$ cat config.mk
export PLATFORM = ihp-sg13g2
export DESIGN_NAME = instr_fetch_unit
export DESIGN_NICKNAME = d
export VERILOG_FILES = /design/src/rtl/instr_fetch_unit_pkg.sv /design/src/rtl/instr_fetch_unit_fetch_queue.sv /design/src/rtl/instr_fetch_unit.sv
export SDC_FILE = /design/constraint.sdc
export NUM_CORES = 1
export LEC_CHECK = 0
export BUFFER_PORTS_ARGS = -buffer_cell sg13g2_buf_2
export CAP_MARGIN = 0
export CORE_UTILIZATION = 30
export DETAILED_ROUTE_END_ITERATION = 12
export PLACE_DENSITY = 0.51
export SLEW_MARGIN = 20
export SYNTH_ARGS = -nofsm -noshare
export SYNTH_HDL_FRONTEND = slang
export SYNTH_HIERARCHICAL = 1
export SYNTH_SLANG_ARGS = --single-unit
$ cat constraint.sdc
create_clock -name clk -period 2.1 [get_ports clk]
set_clock_uncertainty 0.05 [all_clocks]
set_input_delay 0.63 -clock clk [delete_from_list [all_inputs] [get_ports clk]]
set_output_delay 0.63 -clock clk [all_outputs]
set_load 0.02 [all_outputs]
$ cat src/rtl/instr_fetch_unit_pkg.sv
// Shared constants and helpers for the instruction fetch unit and its reservation queue.
package instr_fetch_unit_pkg;

    localparam int          DATA_WIDTH_32 = 32;
    localparam logic [31:0] NOP_INST_32   = 32'h0000_0013;

    // Width of a counter able to hold 0..depth inclusive.
    function automatic int cnt_width(input int depth);
        return $clog2(depth + 1);
    endfunction

    function automatic logic is_aligned(input logic [1:0] addr_lsb);
        return (addr_lsb == 2'b00);
    endfunction

endpackage

$ cat src/rtl/instr_fetch_unit_fetch_queue.sv
// In-order reservation FIFO: entries are allocated at PC acceptance and filled later,
// oldest unfilled first, as memory responses return.
module fetch_queue
    import instr_fetch_unit_pkg::*;
#(
    parameter int             DW    = DATA_WIDTH_32,
    parameter int             DEPTH = 2,
    parameter logic [DW-1:0]  NOP   = NOP_INST_32
) (
    input  logic                        clk,
    input  logic                        rst,
    input  logic                        flush_i,
    input  logic                        alloc_i,
    input  logic [DW-1:0]               alloc_pc_i,
    input  logic                        alloc_fault_i,
    input  logic                        fill_i,
    input  logic [DW-1:0]               fill_data_i,
    input  logic                        pop_i,
    output logic                        full_o,
    output logic                        empty_o,
    output logic [cnt_width(DEPTH)-1:0] unfilled_cnt_o,
    output logic                        has_unfilled_o,
    output logic                        head_filled_o,
    output logic [DW-1:0]               head_pc_o,
    output logic [DW-1:0]               head_data_o,
    output logic                        head_fault_o
);

    localparam int PW = (DEPTH > 1) ? $clog2(DEPTH) : 1;
    localparam int CW = cnt_width(DEPTH);

    logic [DW-1:0]    pc_q   [DEPTH];
    logic [DW-1:0]    data_q [DEPTH];
    logic [DEPTH-1:0] filled_q;
    logic [DEPTH-1:0] fault_q;
    logic [PW-1:0]    head_q;
    logic [PW-1:0]    tail_q;
    logic [CW-1:0]    count_q;

    logic             fill_found;
    logic [PW-1:0]    fill_idx;
    logic [PW-1:0]    scan_idx;
    logic [CW-1:0]    unfilled;

    // Walk from the head so the first unfilled entry found is the oldest outstanding read.
    always_comb begin
        fill_found = 1'b0;
        fill_idx   = head_q;
        scan_idx   = '0;
        unfilled   = '0;
        for (int i = 0; i < DEPTH; i++) begin
            scan_idx = head_q + PW'(i);
            if ((CW'(i) < count_q) && !filled_q[scan_idx]) begin
                unfilled = unfilled + CW'(1);
                if (!fill_found) begin
                    fill_found = 1'b1;
                    fill_idx   = scan_idx;
                end
            end
        end
    end

    // Payload storage carries no reset; validity is defined by count/filled only.
    always_ff @(posedge clk) begin
        if (alloc_i && !flush_i) begin
            pc_q[tail_q] <= alloc_pc_i;
            if (alloc_fault_i) begin
                data_q[tail_q] <= NOP;
            end
        end
        if (fill_i && fill_found && !flush_i) begin
            data_q[fill_idx] <= fill_data_i;
        end
    end

    always_ff @(posedge clk) begin
        if (rst || flush_i) begin
            head_q   <= '0;
            tail_q   <= '0;
            count_q  <= '0;
            filled_q <= '0;
            fault_q  <= '0;
        end else begin
            if (alloc_i) begin
                tail_q           <= tail_q + PW'(1);
                filled_q[tail_q] <= alloc_fault_i;
                fault_q[tail_q]  <= alloc_fault_i;
            end
            if (fill_i && fill_found) begin
                filled_q[fill_idx] <= 1'b1;
            end
            if (pop_i) begin
                head_q <= head_q + PW'(1);
            end
            count_q <= count_q + CW'(alloc_i) - CW'(pop_i);
        end
    end

    assign full_o         = (count_q == CW'(DEPTH));
    assign empty_o        = (count_q == '0);
    assign unfilled_cnt_o = unfilled;
    assign has_unfilled_o = fill_found;
    assign head_filled_o  = filled_q[head_q];
    assign head_pc_o      = pc_q[head_q];
    assign head_data_o    = data_q[head_q];
    assign head_fault_o   = fault_q[head_q];

endmodule

$ cat src/rtl/instr_fetch_unit.sv
// Fetch stage: PC handshake, in-order imem requests, misaligned-PC faulting and
// flush handling with a counter of stale responses still to be discarded.
module instr_fetch_unit
    import instr_fetch_unit_pkg::*;
#(
    parameter int                    DATA_WIDTH = DATA_WIDTH_32,
    parameter int                    DEPTH      = 2,
    parameter logic [DATA_WIDTH-1:0] NOP_INST   = NOP_INST_32
) (
    input  logic                  clk,
    input  logic                  rst,
    input  logic                  flush,
    input  logic                  pc_valid,
    output logic                  pc_ready,
    input  logic [DATA_WIDTH-1:0] pc_in,
    output logic                  imem_req_valid,
    input  logic                  imem_req_ready,
    output logic [DATA_WIDTH-1:0] imem_req_addr,
    input  logic                  imem_rsp_valid,
    input  logic [DATA_WIDTH-1:0] imem_rsp_data,
    output logic                  inst_valid,
    input  logic                  inst_ready,
    output logic [DATA_WIDTH-1:0] inst_data,
    output logic [DATA_WIDTH-1:0] inst_pc,
    output logic                  inst_fault
);

    localparam int CW = cnt_width(DEPTH);

    logic          full;
    logic          empty;
    logic [CW-1:0] unfilled_cnt;
    logic          has_unfilled;
    logic          head_filled;
    logic          aligned;
    logic          accept;
    logic          pop;
    logic          rsp_drop;
    logic          rsp_fill;
    logic [CW-1:0] drop_cnt_q;
    logic [CW-1:0] drop_cnt_d;

    assign aligned        = is_aligned(pc_in[1:0]);
    assign imem_req_valid = pc_valid & aligned & ~full & ~flush & ~rst;
    assign pc_ready       = (aligned ? imem_req_ready : 1'b1) & ~full & ~flush & ~rst;
    assign imem_req_addr  = pc_in;
    assign accept         = pc_valid & pc_ready;

    assign inst_valid     = head_filled & ~empty & ~flush & ~rst;
    assign pop            = inst_valid & inst_ready;

    assign rsp_drop       = imem_rsp_valid & (drop_cnt_q != '0);
    assign rsp_fill       = imem_rsp_valid & (drop_cnt_q == '0) & ~flush;

    // On flush every outstanding read (already owed drops plus unfilled entries) becomes
    // stale, less the one returning right now.
    always_comb begin
        drop_cnt_d = drop_cnt_q;
        if (flush) begin
            drop_cnt_d = drop_cnt_q + unfilled_cnt - CW'(imem_rsp_valid);
        end else if (rsp_drop) begin
            drop_cnt_d = drop_cnt_q - CW'(1);
        end
    end

    always_ff @(posedge clk) begin
        if (rst) begin
            drop_cnt_q <= '0;
        end else begin
            drop_cnt_q <= drop_cnt_d;
        end
    end

    fetch_queue #(
        .DW    (DATA_WIDTH),
        .DEPTH (DEPTH),
        .NOP   (NOP_INST)
    ) u_queue (
        .clk            (clk),
        .rst            (rst),
        .flush_i        (flush),
        .alloc_i        (accept),
        .alloc_pc_i     (pc_in),
        .alloc_fault_i  (~aligned),
        .fill_i         (rsp_fill),
        .fill_data_i    (imem_rsp_data),
        .pop_i          (pop),
        .full_o         (full),
        .empty_o        (empty),
        .unfilled_cnt_o (unfilled_cnt),
        .has_unfilled_o (has_unfilled),
        .head_filled_o  (head_filled),
        .head_pc_o      (inst_pc),
        .head_data_o    (inst_data),
        .head_fault_o   (inst_fault)
    );

    // A response must either be owed to a flushed fetch or have an entry waiting for it.
    assert property (@(posedge clk) disable iff (rst)
        imem_rsp_valid |-> ((drop_cnt_q != '0) || has_unfilled));

endmodule
==> reports/results.ini, run 1 <==
[status]
outcome=finished, violations left
violations=fanout limit

[timing]
period_minus_slack_ns=1.98
rsz0062_at_grt=no
setup_tns_ns=0
drv_fanout=1
worst_pin_slew_ns=0.489
setup_violations=0
hold_violations=0
slew_violations=0
fin_crit_sh_pct=94.3
fmax_mhz=505
slew_headroom_pct=80.5

[hold_path]
hold_path_class=reg2reg

[global_routing]
grt_pass1_wl_um=37900
grt_max_degree=17
grt_use_total_pct=5.68
first_global_vias=5751
antenna_found_initial=0
grt_overflow=0

[placed_design]
gp_congestion=0.519
dpl.hpwl_um=19300
portBuffers=170

[routing]
vias_per_cell=5.17
dr.pass1.iters=4
via_count=5066
drt-wirelength-per-cell_um=25.5
wl_um=25000
drc=0
ant_nets=0
first_iter_violations=149

[yosys]
syn_area_per_cell_um2=20.7
syn_area_um2=12800
netlist_instances=621
yosys_warnings=4

[critical_path]
crit_path_end_kind=primary output
crit_type=reg2out
cp_max_fo=8
cp_data_arrival_time_ns=1.30
worstPathRequired_ns=1.42
cp-start-kind=flip-flop

[floorplan]
io_pins=171
fp.dieW_um=242
initial_core_util_pct=30.5
rows=54
fp.coreArea_um2=42100
nWellTaps=0
die_y_um=242
dieArea_um2=58500

[finish]
antennaDiodeCount=0
area_growth_syn_to_layout_pct=28.7
drive_gt1_share_pct=25.2
final_nets=1042
layout_common_cells=178 x buf_2, 139 x dfrbpq_1, 139 x tiehi, 126 x mux2_1, 58 x a21o_1
final_common_cell=buf_2
utilization_pct=39.2

[clocking]
clock-sinks=139
numCtsBuffers=49
clk_pin_slew_ns=0.03
root_buffer=buf_8
cts_tree=built
h-tree-depth=5
clk_latency_ns=0.36
holdBufCountCts=0
postCtsSetupRepairBufs=0
cts_resized=0
cts_buffer_depth=3

[job]
maxCapViolations=0

[pwr]
p_per_area_nw_per_um2=478
ir_drop_v=0.00613
power_leakage_nw=1700

[metrics by stage]
stage	worst slack, ns	hold slack (ns)	area (um^2)	std cells	total power, mW
after global placement	0.107	0.229	15000	920	4.70
after detailed placement	0.0881	0.230	15000	920	4.70
after CTS	0.0655	0.238	16500	980	7.96
after floorplan	0.237	0.213	13800	758	4.42
final	0.119	0.238	16500	980	7.89
after global routing	0.0142	0.259	16500	980	8.19
[report_power, final]
group	total (mW)	switching [mW]	internal, mW
Clock	3.23	0.961	2.27
Sequential	3.95	0.0715	3.87
Combinational	0.713	0.362	0.351
Total	7.89	1.39	6.50
[critical path, cell delays in order (launching register included)]
cell and delay (ns):
dfrbpq_1 0.20, buf_4 0.15, buf_1 0.24, mux2_1 0.23
buf_2 0.11
[routing by layer]
layer | track usage, % | vias up | routed length [um]
Metal5 | 0 | - | 0
Metal4 | 0.0448 | 0 | 165
Metal3 | 10.5 | 20 | 12700
Metal2 | 12.2 | 2239 | 12100
Metal1 | - | 2807 | -
[final timing paths]
path                        startpoint              endpoint  slack [ns]  cells past startpoint
hold reg to reg   u_queue/data_q[1][4]  u_queue/data_q[1][4]        0.24                      2
setup reg to reg    u_queue/count_q[0]   u_queue/pc_q[0][28]        0.51                     10
hold / removal    u_queue/data_q[1][4]  u_queue/data_q[1][4]        0.24                      2
setup / recovery             flip-flop           inst_pc[12]        0.12                      4
[state kept, by name, summed over array words and instances (netlist names), named ones only]
signal	cells
u_queue/count_q	2
u_queue/pc_q	64
u_queue/filled_q	2
u_queue/tail_q	1
u_queue/head_q	1
u_queue/data_q	64
u_queue/fault_q	2
drop_cnt_q	2
[layout make-up]
type                            count  area, um^2
Clock inverter                     11        59.9
Clock buffer                       49        1500
Sequential cell                   139        6810
Multi-Input combinational cell    352        4660
Tie cell                          139        1010
Timing Repair Buffer              246        2250
Inverter                           44         240
Fill cell                        2627       25600
(Power assumes the default switching activity.)
==> inputs of run 2 (changes only) <==
--- a/config.mk
+++ b/config.mk
@@ -10,6 +10,7 @@
 export CORE_UTILIZATION = 30
 export DETAILED_ROUTE_END_ITERATION = 12
 export PLACE_DENSITY = 0.51
+export RECOVER_POWER = 50
 export SLEW_MARGIN = 20
 export SYNTH_ARGS = -nofsm -noshare
 export SYNTH_HDL_FRONTEND = slang
==> reports/results.ini, run 2 (synthesis results as in run 1) <==
[status]
outcome=finished, violations left
violations=fanout limit

[hold_path]
hold_path_class=reg2reg
holdPathStages=2

[critical_path]
r2r_cells=10
crit_type=reg2out
cp_data_arrival_time_ns=1.30
cp_max_fo=8
crit_path_end_kind=primary output
cp-start-kind=flip-flop
worstPathRequired_ns=1.42

[timing]
fin_crit_sh_pct=94.2
setup_tns_ns=0
slew_headroom_pct=80.5
rsz0062_at_grt=no
worst_pin_slew_ns=0.488
hold_violations=0
layout_setup_ws_ns=0.122
setup_violations=0
period_minus_slack_ns=1.98
fmax_mhz=505
slew_violations=0
hold-worst-slack_ns=0.239
drv_fanout=1

[clocking]
h-tree-depth=5
root_buffer=buf_8
cts_resized=0
postCtsSetupRepairBufs=0
clock-sinks=139
clk_latency_ns=0.36
cts_tree=built
holdBufCountCts=0
numCtsBuffers=49
clk_pin_slew_ns=0.03
cts_buffer_depth=3

[finish]
layout_common_cells=141 x buf_2, 139 x dfrbpq_1, 139 x tiehi, 126 x mux2_1, 101 x buf_1
final_nets=1042
post-route-cell-area_um2=16300
reg_top3=u_queue/data_q (64), u_queue/pc_q (64)
antennaDiodeCount=0
area_growth_syn_to_layout_pct=27.3
fillers=2666
drive_gt1_share_pct=20.3
final_common_cell=buf_2

[pwr]
power_leakage_nw=1700
ir_drop_v=0.00835
power_mw=7.88
p_per_area_nw_per_um2=482

[routing]
drc=0
drt-wirelength-per-cell_um=25.4
wl_um=24900
ant_nets=0
vias_per_cell=5.19
via_count=5086
first_iter_violations=164
dr.pass1.iters=4

[floorplan]
rows=54
dieArea_um2=58500
io_pins=171
fp.coreArea_um2=42100
nWellTaps=0
fp.dieW_um=242
die_y_um=242
initial_core_util_pct=30.5

[global_routing]
grt-busiest-layer=Metal2
grt_max_degree=17
antenna_found_initial=0
use_metal3_pct=10.5
grt_pass1_wl_um=37900
grt_use_total_pct=5.68
metal4_usage_pct=0.0448
global_route.usage.metal2_pct=12.2
grt_overflow=0
first_global_vias=5751

[placed_design]
gp_congestion=0.519
placed_cell_area_um2=15000
dpl.hpwl_um=19300
place_ws_ns=0.0881
portBuffers=170

[job]
maxCapViolations=0

run 2: changes by cell type in the layout (fill, tap and decap cells not counted):
cell    previous run  this run
nor2_1            16        18
a21o_2             2         1
buf_2            178       141
buf_1             56       101
buf_8             39        34
nor2_2             2         0
a21o_1            58        59
buf_4              6         3
run 2: path summary, 6_finish.rpt:
path | start | slack (ns) | to
worst max-delay path | flip-flop | 0.12 | inst_pc[12]
worst min-delay path | u_queue/data_q[1][4] | 0.24 | u_queue/data_q[1][4]
worst max register to register | u_queue/count_q[0] | 0.25 | u_queue/pc_q[1][15]
worst min register to register | u_queue/data_q[1][4] | 0.24 | u_queue/data_q[1][4]
run 2: cell type report:
cell class | count | area (um^2) | area share, %
clock buffers | 49 | 1500 | 9.20
clock inverters | 11 | 59.9 | 0.366
inverters | 44 | 240 | 1.47
flip-flops and latches | 139 | 6810 | 41.7
tie cells | 139 | 1010 | 6.17
repair buffers | 246 | 2080 | 12.7
multi-input cells | 352 | 4650 | 28.4
run 2: power breakdown:
group | internal, mW | switching, mW | total [mW]
clock | 2.27 | 0.959 | 3.23
combinational | 0.342 | 0.362 | 0.704
sequential | 3.87 | 0.0720 | 3.95
run 2: worst max-delay path, cell delays in order (launching register included):
cell and delay, ns:
dfrbpq_1 0.20, buf_4 0.15, buf_1 0.24, mux2_1 0.23, buf_2 0.11
run 2: per-stage QoR:
step / utilization, % / cells
after floorplan: - / 758
after global placement: 35.5 / 920
after detailed placement: 35.5 / 920
after CTS: 39.2 / 980
after global routing: 38.8 / 980
final: 38.8 / 980
run 2: layer usage:
layer / share of wire, % / vias to the layer above / wire, um
Metal5: 0 / - / 0
Metal1: - / 2807 / -
Metal3: 51 / 27 / 12700
Metal2: 48 / 2252 / 12000
Metal4: 0.97 / 0 / 241
==> inputs of run 3 (changes only) <==
==> constraint.sdc (replaced) <==
create_clock -name clk -period 2.1 [get_ports clk]
set_clock_uncertainty 0.05 [all_clocks]
set_input_delay 0.63 -clock clk [delete_from_list [all_inputs] [get_ports clk]]
set_output_delay 0.63 -clock clk [all_outputs]
set_load 0.005 [all_outputs]
==> reports/results.ini, run 3 (synthesis results as in run 1) <==
[global_routing]
first_global_vias=5710
grt_overflow=0
antenna_found_initial=0
grt_max_degree=17
grt_use_total_pct=5.80
grt_pass1_wl_um=38400

[finish]
final_nets=1044
final_common_cell=buf_2
multi_input_area_um2=4650
reg_top3=u_queue/data_q (64), u_queue/pc_q (64)
seq_area_um2=6810
drive_gt1_share_pct=20.6
layout_common_cells=145 x buf_2, 139 x tiehi, 138 x dfrbpq_1, 126 x mux2_1, 101 x buf_1
finalNonFillerCells=982
area_growth_syn_to_layout_pct=27.5
antennaDiodeCount=0
fillers=2622

[routing]
via_count=5148
drc=0
vias_per_cell=5.24
ant_nets=0
dr.pass1.iters=4
drt-wirelength-per-cell_um=26.1
wl_um=25600
first_iter_violations=170

[clocking]
holdBufCountCts=0
cts_tree=built
root_buffer=buf_8
numCtsBuffers=49
h-tree-depth=5
cts_buffer_depth=3
clock-sinks=139
clk_latency_ns=0.38
clk_pin_slew_ns=0.03

[timing]
fmax_mhz=528
rsz0062_at_grt=no
period_minus_slack_ns=1.89
slew_violations=0
fin_crit_sh_pct=90.1
hold-worst-slack_ns=0.237
setup_violations=0
worst_pin_slew_ns=0.417
drv_fanout=1
setup_tns_ns=0
layout_setup_ws_ns=0.207
slew_headroom_pct=83.4
hold_violations=0

[floorplan]
dieArea_um2=58500
initial_core_util_pct=30.5
io_pins=171
rows=54
fp.coreArea_um2=42100
fp.dieW_um=242
die_y_um=242
nWellTaps=0

[critical_path]
cp-start-kind=flip-flop
crit_type=reg2out
cp_data_arrival_time_ns=1.21
cp_max_fo=6
crit_path_end_kind=primary output
worstPathRequired_ns=1.42

[pwr]
ir_drop_v=0.00496
p_per_area_nw_per_um2=476
power_leakage_nw=1710

[hold_path]
hold_path_class=reg2reg

[status]
outcome=finished, violations left
violations=fanout limit

[placed_design]
dp_cells=922
dpl.hpwl_um=19700
gp_congestion=0.520
place_ws_ns=0.0298
portBuffers=170

[job]
maxCapViolations=0

run 3: routing by layer:
metal	wire (um)	vias to the layer above	share of wire (%)	track usage, %
Metal5	0	-	0	0
Metal2	12600	2314	49	13.0
Metal4	229	0	0.90	0
Metal3	12700	31	50	10.4
Metal1	-	2803	-	-
run 3: critical path: stages (launching register included):
cell and delay, ns:
dfrbpq_2 0.25, buf_2 0.16, buf_1 0.15, mux2_1 0.18
buf_2 0.08
run 3: cell type report:
cell class                      count  area share (%)
Clock buffer                       49            9.19
Clock inverter                     11           0.366
Inverter                           44            1.46
Multi-Input combinational cell    352            28.4
Sequential cell                   139            41.6
Tie cell                          139            6.16
Timing Repair Buffer              248            12.8
run 3: worst paths after layout:
kind	from	end	slack (ns)	cells after the start
setup / recovery	flip-flop	inst_pc[20]	0.21	4
hold reg to reg	u_queue/data_q[1][1]	u_queue/data_q[1][1]	0.24	2
hold / removal	u_queue/data_q[1][1]	u_queue/data_q[1][1]	0.24	2
setup reg to reg	u_queue/count_q[0]	u_queue/pc_q[1][22]	0.27	10
run 3: stage by stage:
stage                     power, mW  utilization (%)  area [um^2]
after floorplan                4.30                -        13800
after global placement         4.58             35.6        15000
after detailed placement       4.58             35.6        15000
after CTS                      7.87             39.3        16500
after global routing           8.07             38.8        16400
final                          7.79             38.8        16400
run 3: power breakdown:
| group | total [mW] | internal (mW) | switching, mW |
|---|---|---|---|
| logic | 0.591 | 0.340 | 0.251 |
| clock network | 3.26 | 2.27 | 0.986 |
| registers | 3.94 | 3.87 | 0.0708 |
run 3: timing repair:
item,in CTS,in global routing
gates resized for setup,0,2
setup endpoints to repair,0,14
setup buffers,0,0
